File: src/rtl/aurora_tx_framer.sv
// Multi-channel Aurora LocalLink transmit framer: round-robin over NCH FWFT FIFOs,
// wraps each burst in an SOF header and an EOF trailer carrying the word count.
`timescale 1ns/1ps
module aurora_tx_framer #(
    parameter int unsigned WIDTH   = 32,
    parameter int unsigned NCH     = 4,
    parameter int unsigned MAX_LEN = 16
) (
    input  logic                   clk,
    input  logic                   rst,
    input  logic [NCH*WIDTH-1:0]   fifo_data_i,
    input  logic [NCH-1:0]         fifo_empty_i,
    output logic [NCH-1:0]         fifo_read_o,
    output logic [WIDTH-1:0]       tx_d,
    output logic                   tx_src_rdy_n,
    output logic                   tx_sof_n,
    output logic                   tx_eof_n,
    input  logic                   tx_dst_rdy_n,
    input  logic                   link_active,
    output logic [31:0]            frame_count_o,
    output logic [15:0]            drop_count_o
);

    localparam int unsigned CW = (NCH > 1) ? $clog2(NCH) : 1;
    localparam int unsigned LW = 8;

    typedef enum logic [1:0] {S_IDLE, S_PAYLOAD, S_TRAILER} state_t;

    state_t            state, state_d;
    logic [CW-1:0]     grant, grant_d;
    logic [CW-1:0]     last_grant, last_grant_d;
    logic [LW-1:0]     cnt, cnt_d;
    logic [WIDTH-1:0]  tx_d_d;
    logic              src_rdy_n_d, sof_n_d, eof_n_d;
    logic [31:0]       frame_count_d;
    logic [15:0]       drop_count_d;
    logic [NCH-1:0]    rd_c;
    logic              adv;
    logic              req_found;
    logic [CW-1:0]     req_idx;
    logic [CW-1:0]     cand;
    logic [WIDTH-1:0]  gnt_data;
    logic              gnt_empty;

    // Header/trailer layout: tag in the top byte, channel in [15:8], count in [7:0].
    function automatic logic [WIDTH-1:0] make_word(input logic [7:0] tag,
                                                   input logic [CW-1:0] ch,
                                                   input logic [LW-1:0] n);
        logic [WIDTH-1:0] w;
        w              = '0;
        w[WIDTH-1 -: 8] = tag;
        w[15:8]        = 8'(ch);
        w[7:0]         = n;
        return w;
    endfunction

    assign adv = link_active & (tx_src_rdy_n | ~tx_dst_rdy_n);

    // Round-robin search starting just after the last granted channel.
    always_comb begin
        req_found = 1'b0;
        req_idx   = '0;
        cand      = '0;
        for (int unsigned i = 1; i <= NCH; i++) begin
            cand = CW'((32'(last_grant) + i) % NCH);
            if (!req_found && !fifo_empty_i[cand]) begin
                req_found = 1'b1;
                req_idx   = cand;
            end
        end
    end

    // Head word and empty flag of the granted channel.
    always_comb begin
        gnt_data  = '0;
        gnt_empty = 1'b1;
        for (int unsigned k = 0; k < NCH; k++) begin
            if (grant == CW'(k)) begin
                gnt_data  = fifo_data_i[k*WIDTH +: WIDTH];
                gnt_empty = fifo_empty_i[k];
            end
        end
    end

    always_comb begin
        state_d       = state;
        grant_d       = grant;
        last_grant_d  = last_grant;
        cnt_d         = cnt;
        tx_d_d        = tx_d;
        src_rdy_n_d   = tx_src_rdy_n;
        sof_n_d       = tx_sof_n;
        eof_n_d       = tx_eof_n;
        frame_count_d = frame_count_o;
        drop_count_d  = drop_count_o;
        rd_c          = '0;

        if (!link_active) begin
            // Link loss abandons any frame in flight; the arbiter pointer is kept.
            state_d     = S_IDLE;
            src_rdy_n_d = 1'b1;
            sof_n_d     = 1'b1;
            eof_n_d     = 1'b1;
            if (state != S_IDLE && drop_count_o != 16'hFFFF)
                drop_count_d = drop_count_o + 16'd1;
        end else if (adv) begin
            case (state)
                S_IDLE: begin
                    if (req_found) begin
                        grant_d      = req_idx;
                        last_grant_d = req_idx;
                        cnt_d        = '0;
                        tx_d_d       = make_word(8'hA5, req_idx, 8'h00);
                        src_rdy_n_d  = 1'b0;
                        sof_n_d      = 1'b0;
                        eof_n_d      = 1'b1;
                        state_d      = S_PAYLOAD;
                    end else begin
                        src_rdy_n_d = 1'b1;
                        sof_n_d     = 1'b1;
                        eof_n_d     = 1'b1;
                    end
                end
                S_PAYLOAD: begin
                    src_rdy_n_d = 1'b0;
                    sof_n_d     = 1'b1;
                    if (!gnt_empty && cnt < LW'(MAX_LEN)) begin
                        rd_c[grant] = 1'b1;
                        tx_d_d      = gnt_data;
                        cnt_d       = cnt + 8'd1;
                        eof_n_d     = 1'b1;
                    end else begin
                        tx_d_d  = make_word(8'h5A, grant, cnt);
                        eof_n_d = 1'b0;
                        state_d = S_TRAILER;
                    end
                end
                S_TRAILER: begin
                    frame_count_d = frame_count_o + 32'd1;
                    src_rdy_n_d   = 1'b1;
                    sof_n_d       = 1'b1;
                    eof_n_d       = 1'b1;
                    state_d       = S_IDLE;
                end
                default: begin
                    state_d     = S_IDLE;
                    src_rdy_n_d = 1'b1;
                    sof_n_d     = 1'b1;
                    eof_n_d     = 1'b1;
                end
            endcase
        end
    end

    assign fifo_read_o = rd_c;

    always_ff @(posedge clk or posedge rst) begin
        if (rst) begin
            state         <= S_IDLE;
            grant         <= '0;
            last_grant    <= CW'(NCH - 1);
            cnt           <= '0;
            tx_d          <= '0;
            tx_src_rdy_n  <= 1'b1;
            tx_sof_n      <= 1'b1;
            tx_eof_n      <= 1'b1;
            frame_count_o <= '0;
            drop_count_o  <= '0;
        end else begin
            state         <= state_d;
            grant         <= grant_d;
            last_grant    <= last_grant_d;
            cnt           <= cnt_d;
            tx_d          <= tx_d_d;
            tx_src_rdy_n  <= src_rdy_n_d;
            tx_sof_n      <= sof_n_d;
            tx_eof_n      <= eof_n_d;
            frame_count_o <= frame_count_d;
            drop_count_o  <= drop_count_d;
        end
    end

endmodule

File: config.mk
export PLATFORM = asap7
export DESIGN_NAME = aurora_tx_framer
export DESIGN_NICKNAME = d
export VERILOG_FILES = /design/src/rtl/aurora_tx_framer.sv
export SDC_FILE = /design/constraint.sdc
export NUM_CORES = 1
export LEC_CHECK = 0
export BUFFER_PORTS_ARGS = -buffer_cell BUFx2_ASAP7_75t_R
export CAP_MARGIN = 0
export CELL_PAD_IN_SITES_DETAIL_PLACEMENT = 0
export CELL_PAD_IN_SITES_GLOBAL_PLACEMENT = 1
export CORE_MARGIN = 2
export CORE_UTILIZATION = 41
export CORNER = WC
export CTS_CLUSTER_DIAMETER = 10
export CTS_CLUSTER_SIZE = 12
export DETAILED_ROUTE_END_ITERATION = 6
export GPL_ROUTABILITY_DRIVEN = 1
export PLACE_DENSITY = 0.86
export SLEW_MARGIN = 25
export SYNTH_ARGS = -nofsm -noshare
export SYNTH_HDL_FRONTEND = slang
export SYNTH_SLANG_ARGS = --single-unit
File: constraint.sdc
# times in ps, capacitances in fF
create_clock -name clk -period 700 [get_ports clk]
set_clock_uncertainty 5 [all_clocks]
set_input_delay 35 -clock clk [delete_from_list [all_inputs] [get_ports clk]]
set_output_delay 35 -clock clk [all_outputs]
set_load 5 [all_outputs]
=== Word level (Yosys, flattened, before mapping) ===
Index checks and enable logic that the tools add are counted.

* Output and inout port bits: 87
* Register bits after elaboration: 97
* Input bits: 136
* Word-level logic and storage cells: 113

* Add/sub/neg operators: 7
* Reduce and logical (&&, ||, !) cells: 22
* Muxes and demuxes: 52
* $lt $le $gt $ge: 7
* Eq/ne operators: 11
* Bitwise operators: 4

{| class="wikitable"
|+ Operators with widths
! kind !! count
|-
| 32-bit 2-to-1 mux || 6
|-
| 32-bit case mux with 2 select lines || 1
|-
| 32-bit by 1-bit adder with 32-bit output (second input constant) || 1
|-
| 1-bit 2-to-1 mux || 23
|-
| 16-bit by 1-bit adder with 16-bit output (second input constant) || 1
|-
| 2-bit 2-to-1 mux || 8
|-
| 4-bit 2-to-1 mux || 4
|-
| 8-bit 2-to-1 mux || 2
|-
| 16-bit inequality test (second input constant) || 1
|-
| 8-bit case mux with 2 select lines || 1
|-
| 2-bit by 3-bit < comparator with 1-bit output (second input constant) || 5
|-
| 8-bit by 1-bit adder with 8-bit output (second input constant) || 1
|-
| 1-bit binary-select mux with 2-bit select || 4
|-
| 8-bit by 5-bit < comparator with 1-bit output (second input constant) || 1
|-
| 4-bit AND reduction || 2
|-
| 2-bit == test (second input constant) || 3
|-
| 1-bit logical AND || 6
|-
| 1-bit logical NOT || 6
|-
| 3-bit inequality test (second input constant) || 2
|-
| 3-bit AND reduction || 2
|-
| 5-bit AND reduction || 1
|-
| 2-bit by 1-bit adder with 2-bit output (second input constant) || 2
|-
| 2-bit adder (second input constant) || 2
|-
| 2-bit by 1-bit == test with 1-bit output (second input constant) || 2
|-
| other kinds (12) || 16
|}

=== Depth between registers and ports, before layout ===
Gate-level depths: netlist of run 1.

* Word-level depth: 16
* Mapped depth: 8
* Depth with buffers taken out: 5

=== Worst setup path after synthesis of run 1 ===
Ideal clock, no wire load.

* Path kind: reg2reg
* Start point: register tx_src_rdy_n
* End point: register frame_count_o[27]
* Arrival: 468.8 ps
* Library setup time: 39.8 ps
* Stages on the path, launching flop included: 8
* Setup slack: 186.3 ps
* Period minus slack after synthesis: 513.7 ps
* Required time: 655.2 ps
* Buffers on the path: 2
* Path through: DFFASRHQNx1 AND2x4 OR5x1 BUFx6f OR5x1 BUFx6f OR5x1 XNOR2x1

* Longest elaborated chain between the ends: 3

{| class="wikitable"
|+ Ends and longest elaborated chain
! element !! line !! text
|-
| start, declared || 15 || <nowiki>output logic tx_src_rdy_n,</nowiki>
|-
| start signal, assigned || 175 || <nowiki>tx_src_rdy_n <= src_rdy_n_d;</nowiki>
|-
| 1-bit bitwise OR || 57 || <nowiki>assign adv = link_active & (tx_src_rdy_n | ~tx_dst_rdy_n);</nowiki>
|-
| 1-bit bitwise AND || 57 ||
|-
| 3-bit AND reduction (no source line) || -- ||
|-
| end signal, assigned || 178 || <nowiki>frame_count_o <= frame_count_d;</nowiki>
|-
| end, declared || 20 || <nowiki>output logic [31:0] frame_count_o,</nowiki>
|}

Every way passes these cells.
A chain may end at the register's enable or synchronous reset.

=== Final worst setup path of run 1 ===
* Start point: register grant[0]
* End point: register tx_d[29]

* Longest elaborated chain between the ends: 9
* Elaborated cells on any way between the ends: 16
* Classes of those cells: eq/ne (3); mux (10); reduce/logical (3)

{| class="wikitable"
|+ Ends and longest elaborated chain
! element !! line !! text
|-
| start, declared || 30 || <nowiki>logic [CW-1:0] grant, grant_d;</nowiki>
|-
| start signal, assigned || 171 || <nowiki>grant <= grant_d;</nowiki>
|-
| 2-bit logical NOT || 78 || <nowiki>if (grant == CW'(k)) begin</nowiki>
|-
| 1-bit 2-to-1 mux (4 in a row) || 78 ||
|-
| 1-bit logical NOT || 127 || <nowiki>if (!gnt_empty && cnt < LW'(MAX_LEN)) begin</nowiki>
|-
| 1-bit logical AND || 127 ||
|-
| 32-bit 2-to-1 mux (*) || 127 ||
|-
| 32-bit case mux with 2 select lines (*) || 107 || <nowiki>case (state)</nowiki>
|-
| end signal, assigned || 174 || <nowiki>tx_d <= tx_d_d;</nowiki>
|-
| end, declared || 14 || <nowiki>output logic [WIDTH-1:0] tx_d,</nowiki>
|}

Mark *: on every way between the ends. The rest lies on a longest branch, timed or not.

==> key figures, run 1 <==
Timing
  • RSZ-0062 raised after global routing: false
  • Relative slew margins: 0.3338
  • Final hold vios: 0
  • F_max: between 1500 and 2000 MHz
  • Final period utilization: 0.7884
  • Max-slew violations: 0
  • Post-Route Setup TNS: 0 ps
  • Worst-Margin Slew: between 200 and 250 ps
  • Final setup vio count: 0
  • Final period demand of the worst path: roughly 550 ps

Route
  • Initial DRC Count: around 280
  • Detailed-route via count: just over 7000
  • Via density per instance: roughly 6.5
  • Wirelength per Cell: roughly 2.1 µm
  • DRC: 0
  • Post-DRT Antenna Nets: 0
  • Final WL: approximately 2300 µm
  • First drt pass iteration count: 4

Power and ir drop
  • Total power divided by cell area: 5172 nW/µm²
  • Overall Power: 0.5916 mW
  • Maximum VDD drop: between 1500 and 2000 µV
  • Leak: around 1100 nW

CTS
  • CTS tree: done
  • CTS max path bufs: 2
  • Worst skew pair latency: between 90 and 100 ps
  • Num CTS Buffers: 9
  • Post CTS Setup Buffer Count: 0
  • CTS sink cnt: 97
  • H-tree lvl count: 3
  • Clock-pin slew on the worst setup and hold paths: between 40 and 50 ps
  • CTS Root Cell: BUFx4

Floorplan
  • Die Ht: roughly 19 µm
  • Initial Util: 0.4187
  • Site Rows: between 50 and 60
  • Die X-Extent: between 15 and 20 µm
  • Io pins: around 220
  • DIE AREA: ~350 µm²
  • Core area: approximately 210 µm²

Synthesis
  • Share of the synthesized area in the top cell type: 0.4086
  • Synth top area cells: DFFASRHQNx1, AO21x1, AND2x2
  • Post-synth top flop: DFFASRHQNx1
  • Ys Warns: 1
  • FFs w/ async S/R, synth: 1.000
  • #FFs+latches synth: between 90 and 100
  • Commonest cells in the synthesized netlist: INVx1, DFFASRHQNx1, AO21x1
  • Sequential share of the synthesized area: 0.4086
  • Mean area per synthesized cell: ~0.13 µm²
  • Most common cell in the netlist: INVx1
  • Mapped Cells: about 700
  • Cell variety after synth: 33
  • Synth area leader: DFFASRHQNx1
  • Mapped Area: 89.99 µm²

Setup path
  • Critical-path maximum fanout: 49
  • Worst endpoint data arrival time: about 640 ps
  • Crit. End Element: flop
  • Startpoint Class: flop
  • CP max-delay cell: DFFASRHQNx1
  • Cell breakdown of the critical path: BUFx5 -> BUFx16f -> BUFx16f -> OR2x2 -> OA211x2 -> OR4x1 -> OA211x2 -> AO21x1
  • WP buf/inv: 3
  • Top delay family on crit path: buffers and inverters
  • Critical path class: flop to flop
  • CP max stage delay: approximately 130 ps
  • Req. time, crit path: approximately 800 ps

Global routing
  • Grt total ovfl: 0
  • First-pass GRT wire length: roughly 3600 µm
  • M4 usage: 0.06200
  • GRT Util Overall: 0.07687
  • Largest net degree at the start of global routing: 90
  • M2 Use GR: 0.1609
  • Vias in the first global route: 6504
  • M3 global-route usage: 0.1308
  • Most Crowded Layer GR: M2

Cells and area
  • Area growth syn-to-layout: 27.09%
  • Layout cell share with drive strength beyond 1: 0.4361
  • Antenna diodes: 0
  • Reg area: between 30 and 40 µm²
  • Post-route cell area: between 100 and 150 µm²
  • Multi-input logic area: approximately 44 µm²
  • Nets@finish: between 1000 and 1500
  • # fillers: between 1000 and 1500

Placed design
  • Post-Place Cell Area: approximately 110 µm²
  • DP HPWL: between 1500 and 2000 µm
  • PortBufs: roughly 220
  • Routability cong.: 0.5908

Hold path
  • Hold WC Path Type: input pin to flop

Run status
  • Outcome: finished, final reports clean

Run
  • Max-cap violations: 0
==> what timing repair did <==
action / CTS / global route
setup endpoints to repair: 0 / 0
hold buffers: 6 / 2
hold endpoints to repair: 61 / 10
resized for setup: 0 / 0
==> metrics by stage <==
stage	instances	util	hold slack, ps	setup slack (ps)
2_1_floorplan	785	-	44.63	57.71
3_3_place_gp	1069	0.5126	65.29	160.6
3_5_place_dp	1073	0.5157	65.74	154.9
4_1_cts	1095	0.5254	5.392	150.0
5_1_grt	1101	0.5321	5.622	134.0
6_report	1101	0.5321	10.05	148.1
==> registers in the layout (all words and copies together) (netlist names) <==
signal         flops
last_grant         2
frame_count_o     32
grant              2
state              2
drop_count_o      16
tx_src_rdy_n       1
tx_d              32
cnt                8
tx_eof_n           1
tx_sof_n           1
==> cell usage in the layout (no fill, tap or decap), types with 7 or more instances in the layout <==
cell type and n:
AND3x1 16, AND2x2 63, OR5x1 11, OR4x1 19, DFFASRHQNx1 97, TIEHIx1 97, NOR2x1 12, AO32x1 17
OR3x1 28, BUFx2 234, OA211x2 40, XNOR2x2 34, BUFx4 9, AOI21x1 11, AO221x1 7, AO21x1 65
OR2x2 15, OA21x2 10, OAI21x1 17, NAND2x1 26, INVx1 117
==> tightest hold or removal path, delay by kind of cell <==
kind | cells | cell delay, ps
buf+inv | 2 | 50
compound gates | 1 | 15
simple gates | 1 | 39
==> cells by family (layout without fill, tap and decap cells) <==
logic type	after synthesis	after routing	synth area share
xor+xnor	36	36	0.06448
simple gates	207	207	0.2140
flops	97	97	0.4086
compound gates	175	175	0.2088
buf+inv	173	381	0.1035
other cells	1	97	0.0004861
==> path summary, 6_finish.rpt <==
path	end	startpoint	cells past startpoint	slack (ps)
min reg2reg	tx_d[28]$_DFFE_PP0P_	tx_d[28]$_DFFE_PP0P_	1	78
min in group asynchronous	frame_count_o[27]$_DFFE_PP0P_	rst	5	16
min	tx_eof_n$_DFFE_PP1P_	tx_dst_rdy_n	4	10
max	tx_d[29]$_DFFE_PP0P_	grant[0]$_DFFE_PP0P_	8	148
max reg2reg	tx_d[29]$_DFFE_PP0P_	grant[0]$_DFFE_PP0P_	8	148
max in group asynchronous	last_grant[1]$_DFFE_PP1P_	rst	6	544
==> power by group <==
group / total (mW) / switching (mW) / internal (mW)
Sequential: 0.177 / 0.0262 / 0.150
Clock: 0.0708 / 0.0444 / 0.0264
Combinational: 0.344 / 0.185 / 0.158
Total: 0.592 / 0.256 / 0.335
==> layer usage <==
| metal | up-vias | routed length (µm) | part of all wire |
|---|---|---|---|
| M7 | - | 0 | 0 |
| M6 | 0 | 0 | 0 |
| M5 | 0 | 120 | 0.051 |
| M4 | 110 | 401 | 0.17 |
| M3 | 494 | 980 | 0.42 |
| M2 | 3756 | 831 | 0.36 |
| M1 | 2816 | - | - |
==> area by class of cell <==
cell class | instances | area share
tie cells | 97 | 0.03710
clock buffers | 11 | 0.01020
inverters | 121 | 0.04704
well taps | 108 | 0.02754
multi-input cells | 418 | 0.3835
flip-flops and latches | 97 | 0.3215
clock inverters | 5 | 0.004207
repair buffers | 244 | 0.1689
(Power assumes the default switching activity.)
==> run 2: changes to the inputs <==
--- a/config.mk
+++ b/config.mk
@@ -5,18 +5,19 @@
 export SDC_FILE = /design/constraint.sdc
 export NUM_CORES = 1
 export LEC_CHECK = 0
+export ABC_AREA = 1
 export BUFFER_PORTS_ARGS = -buffer_cell BUFx2_ASAP7_75t_R
 export CAP_MARGIN = 0
 export CELL_PAD_IN_SITES_DETAIL_PLACEMENT = 0
 export CELL_PAD_IN_SITES_GLOBAL_PLACEMENT = 1
 export CORE_MARGIN = 2
-export CORE_UTILIZATION = 41
+export CORE_UTILIZATION = 38
 export CORNER = WC
 export CTS_CLUSTER_DIAMETER = 10
 export CTS_CLUSTER_SIZE = 12
 export DETAILED_ROUTE_END_ITERATION = 6
 export GPL_ROUTABILITY_DRIVEN = 1
-export PLACE_DENSITY = 0.86
+export PLACE_DENSITY = 0.82
 export SLEW_MARGIN = 25
 export SYNTH_ARGS = -nofsm -noshare
 export SYNTH_HDL_FRONTEND = slang
==> constraint.sdc (replaced) <==
# times in ps, capacitances in fF
create_clock -name clk -period 507 [get_ports clk]
set_clock_uncertainty 5 [all_clocks]
set_input_delay 25.35 -clock clk [delete_from_list [all_inputs] [get_ports clk]]
set_output_delay 25.35 -clock clk [all_outputs]
set_load 5 [all_outputs]
==> run 2 against run 1 <==
Against the previous run:
- the run now ends with negative setup slack unresolved
- non-clock buffer count up 146
- final cell count increased by 20%
- synthesized cell count increased by 6.4%
- largest cell class unchanged
==> key figures, run 2 <==
Global routing
  • First-pass GRT wire length: slightly above 4000 µm
  • Largest net degree at the start of global routing: 60
  • GRT Util Overall: 0.07740
  • Vias in the first global route: just under 8000
  • Grt total ovfl: 0

Synthesis
  • Ys Warns: 1
  • Mapped Area: between 100 and 150 µm²
  • Synth area leader: DFFASRHQNx1
  • Mean area per synthesized cell: between 0.1 and 0.15 µm²
  • Most common cell in the netlist: INVx1
  • Commonest cells in the synthesized netlist: INVx1, DFFASRHQNx1, NOR2x1
  • Cell variety after synth: 35
  • FFs w/ async S/R, synth: 1.000
  • Sequential share of the synthesized area: 0.3672
  • #FFs+latches synth: between 90 and 100
  • Synth top area cells: DFFASRHQNx1, OAI21x1, XOR2x2
  • Mapped Cells: between 700 and 800
  • Share of the synthesized area in the top cell type: 0.3672
  • Post-synth top flop: DFFASRHQNx1

Setup path
  • Top delay family on crit path: buffers and inverters
  • Req. time, crit path: 571 ps
  • WP buf/inv: 3
  • Crit. End Element: flop
  • Cell breakdown of the critical path: BUFx6f -> NOR2x2 -> OAI21x1 -> NAND2x1 -> INVx2 -> NOR2x2 -> AOI21x1 -> OAI21x1 -> BUFx10 -> NAND2x2 -> OAI21x1
  • Critical path class: flop to flop
  • Worst endpoint data arrival time: roughly 570 ps
  • Critical-path maximum fanout: 8
  • Startpoint Class: flop
  • CP max stage delay: around 110 ps
  • Most common cell type on the critical path: OAI21x1
  • CP max-delay cell: DFFASRHQNx1

Cells and area
  • Most frequent cells in the layout: BUFx2, INVx1, DFFASRHQNx1, TIEHIx1, NOR2x1
  • Antenna diodes: 0
  • Most common cell after layout, fill and taps aside: BUFx2
  • Regs by FF count: frame_count_o (32), tx_d (32), drop_count_o (16)
  • Layout cell share with drive strength beyond 1: 0.4468
  • Area growth syn-to-layout: 37.22%
  • Nets@finish: roughly 1300

Timing
  • Max-slew violations: 0
  • F_max: 1962 MHz
  • Final period utilization: 1.005
  • Final WS setup: -2.729 ps
  • Final setup vio count: 4
  • Relative slew margins: 0.5382
  • Final hold vios: 0
  • RSZ-0062 raised after global routing: true
  • Final period demand of the worst path: a little over 500 ps
  • Worst-Margin Slew: ~150 ps

CTS
  • CTS tree: done
  • Clock-pin slew on the worst setup and hold paths: roughly 46 ps
  • Num CTS Buffers: 9
  • CTS Root Cell: BUFx4
  • CTS max path bufs: 2
  • H-tree lvl count: 3
  • Worst skew pair latency: roughly 100 ps
  • CTS sink cnt: 97

Run status
  • Failing checks: negative setup slack
  • Outcome: complete, but fails checks

Hold path
  • Hold WC Path Type: input pin to flop

Power and ir drop
  • Leak: approximately 1500 nW
  • Maximum VDD drop: roughly 3900 µV
  • Total power divided by cell area: ~7700 nW/µm²
  • Overall Power: roughly 1.1 mW

Floorplan
  • Die X-Extent: between 20 and 25 µm
  • Io pins: roughly 220
  • Die Ht: a little over 20 µm
  • Initial Util: 0.3893
  • DIE AREA: ~410 µm²
  • Core area: 257.2 µm²
  • Site Rows: roughly 60

Placed design
  • DP Worst Slack: -2.756 ps
  • PortBufs: 222
  • Routability cong.: approximately 0.56
  • DP HPWL: 2211 µm

Route
  • Final WL: 2729 µm
  • Via density per instance: 6.285
  • Post-DRT Antenna Nets: 0
  • DRC: 0
  • Highest metal used: M5
  • First drt pass iteration count: 4
  • Wirelength per Cell: 2.064 µm
  • Initial DRC Count: approximately 130
  • Detailed-route via count: between 8000 and 9000
  • M2 WL: about 970 µm
  • M4 WL: roughly 280 µm
  • Routed wl M3: between 1000 and 1500 µm

Run
  • Max-cap violations: 0
==> run 2: cell count changes after synthesis, moves of 27 or more <==
cell,previous run,this run
NOR2x1,12,69
AND2x2,63,20
OA211x2,40,0
XOR2x2,0,40
OAI21x1,17,55
XNOR2x2,34,1
AO21x1,65,35
BUFx2,49,19
NAND2x1,26,55
OAI22x1,0,29
AO22x1,1,28
==> run 2: layer usage <==
metal,up-vias,global-route usage
M3,478,0.1465
M4,161,0.03147
M2,4441,0.1616
M7,-,0
M6,0,0
M5,0,0.04200
M1,3229,-
==> run 2: path summary, 6_finish.rpt <==
kind | cells after the start | to | from | slack, ps
max | 11 | tx_d[4]$_DFFE_PP0P_ | last_grant[0]$_DFFE_PP1P_ | -3
min reg2reg | 1 | tx_d[16]$_DFFE_PP0P_ | tx_d[16]$_DFFE_PP0P_ | 76
max in group asynchronous | 9 | cnt[5]$_DFFE_PP0P_ | rst | 257
min | 5 | tx_d[22]$_DFFE_PP0P_ | fifo_data_i[54] | 3
max reg2reg | 11 | tx_d[4]$_DFFE_PP0P_ | last_grant[0]$_DFFE_PP1P_ | -3
min in group asynchronous | 6 | drop_count_o[13]$_DFFE_PP0P_ | rst | 30
==> run 2: cell type report <==
cell class	instances	area [µm²]
clock buffer	10	1.123
timing repair buffer	390	29.90
multi-input combinational	473	54.91
sequential	97	36.77
clock inverter	6	0.8019
tie	97	4.243
timing repair inverter	1	0.08748
fill	1404	119.8
inverter	130	6.124
tap	118	3.441
==> run 2: through the flow <==
stage	instances	utilization	setup TNS, ps	hold WS [ps]	area (µm²)
after global routing	1322	0.5342	-544.6	0.02999	137.4
after CTS	1302	0.5222	0	0.1530	134.3
after global placement	1186	0.4851	0	61.19	124.8
after floorplan	829	-	0	26.15	104.3
after detailed placement	1186	0.4851	-6.488	62.30	124.8
final	1322	0.5342	-6.685	3.265	137.4
==> run 2: worst reg2reg max path: stages, from the launching register on <==
cell	delay, ps
DFFASRHQNx1	114
BUFx6f	49
NOR2x2	27
OAI21x1	21
NAND2x1	30
INVx2	24
NOR2x2	21
AOI21x1	23
OAI21x1	65
BUFx10	69
NAND2x2	19
OAI21x1	12
==> run 2: cell families after synthesis <==
kind of cell,count (synthesis),synth area share
XOR/XNOR,41,0.06567
other,1,0.0004368
AND/OR/NAND/NOR,235,0.2322
flip-flops,97,0.3672
AO/OA/AOI/OAI,197,0.2417
buffers and inverters,162,0.09275
==> run 2: timing repair <==
item	4_1_cts	5_1_grt
hold endpoints to repair	82	11
setup endpoints to repair	19	44
setup buffers	8	10
cloned	0	3
resized for setup	9	29
pin swaps	4	29
hold buffers	92	5
==> run 2: report_power, final <==
part	switching (mW)	leakage (nW)	total, mW	internal (mW)
sequential	0.0287	211	0.227	0.198
clock	0.0664	29.1	0.104	0.0377
combinational	0.422	1250	0.727	0.304
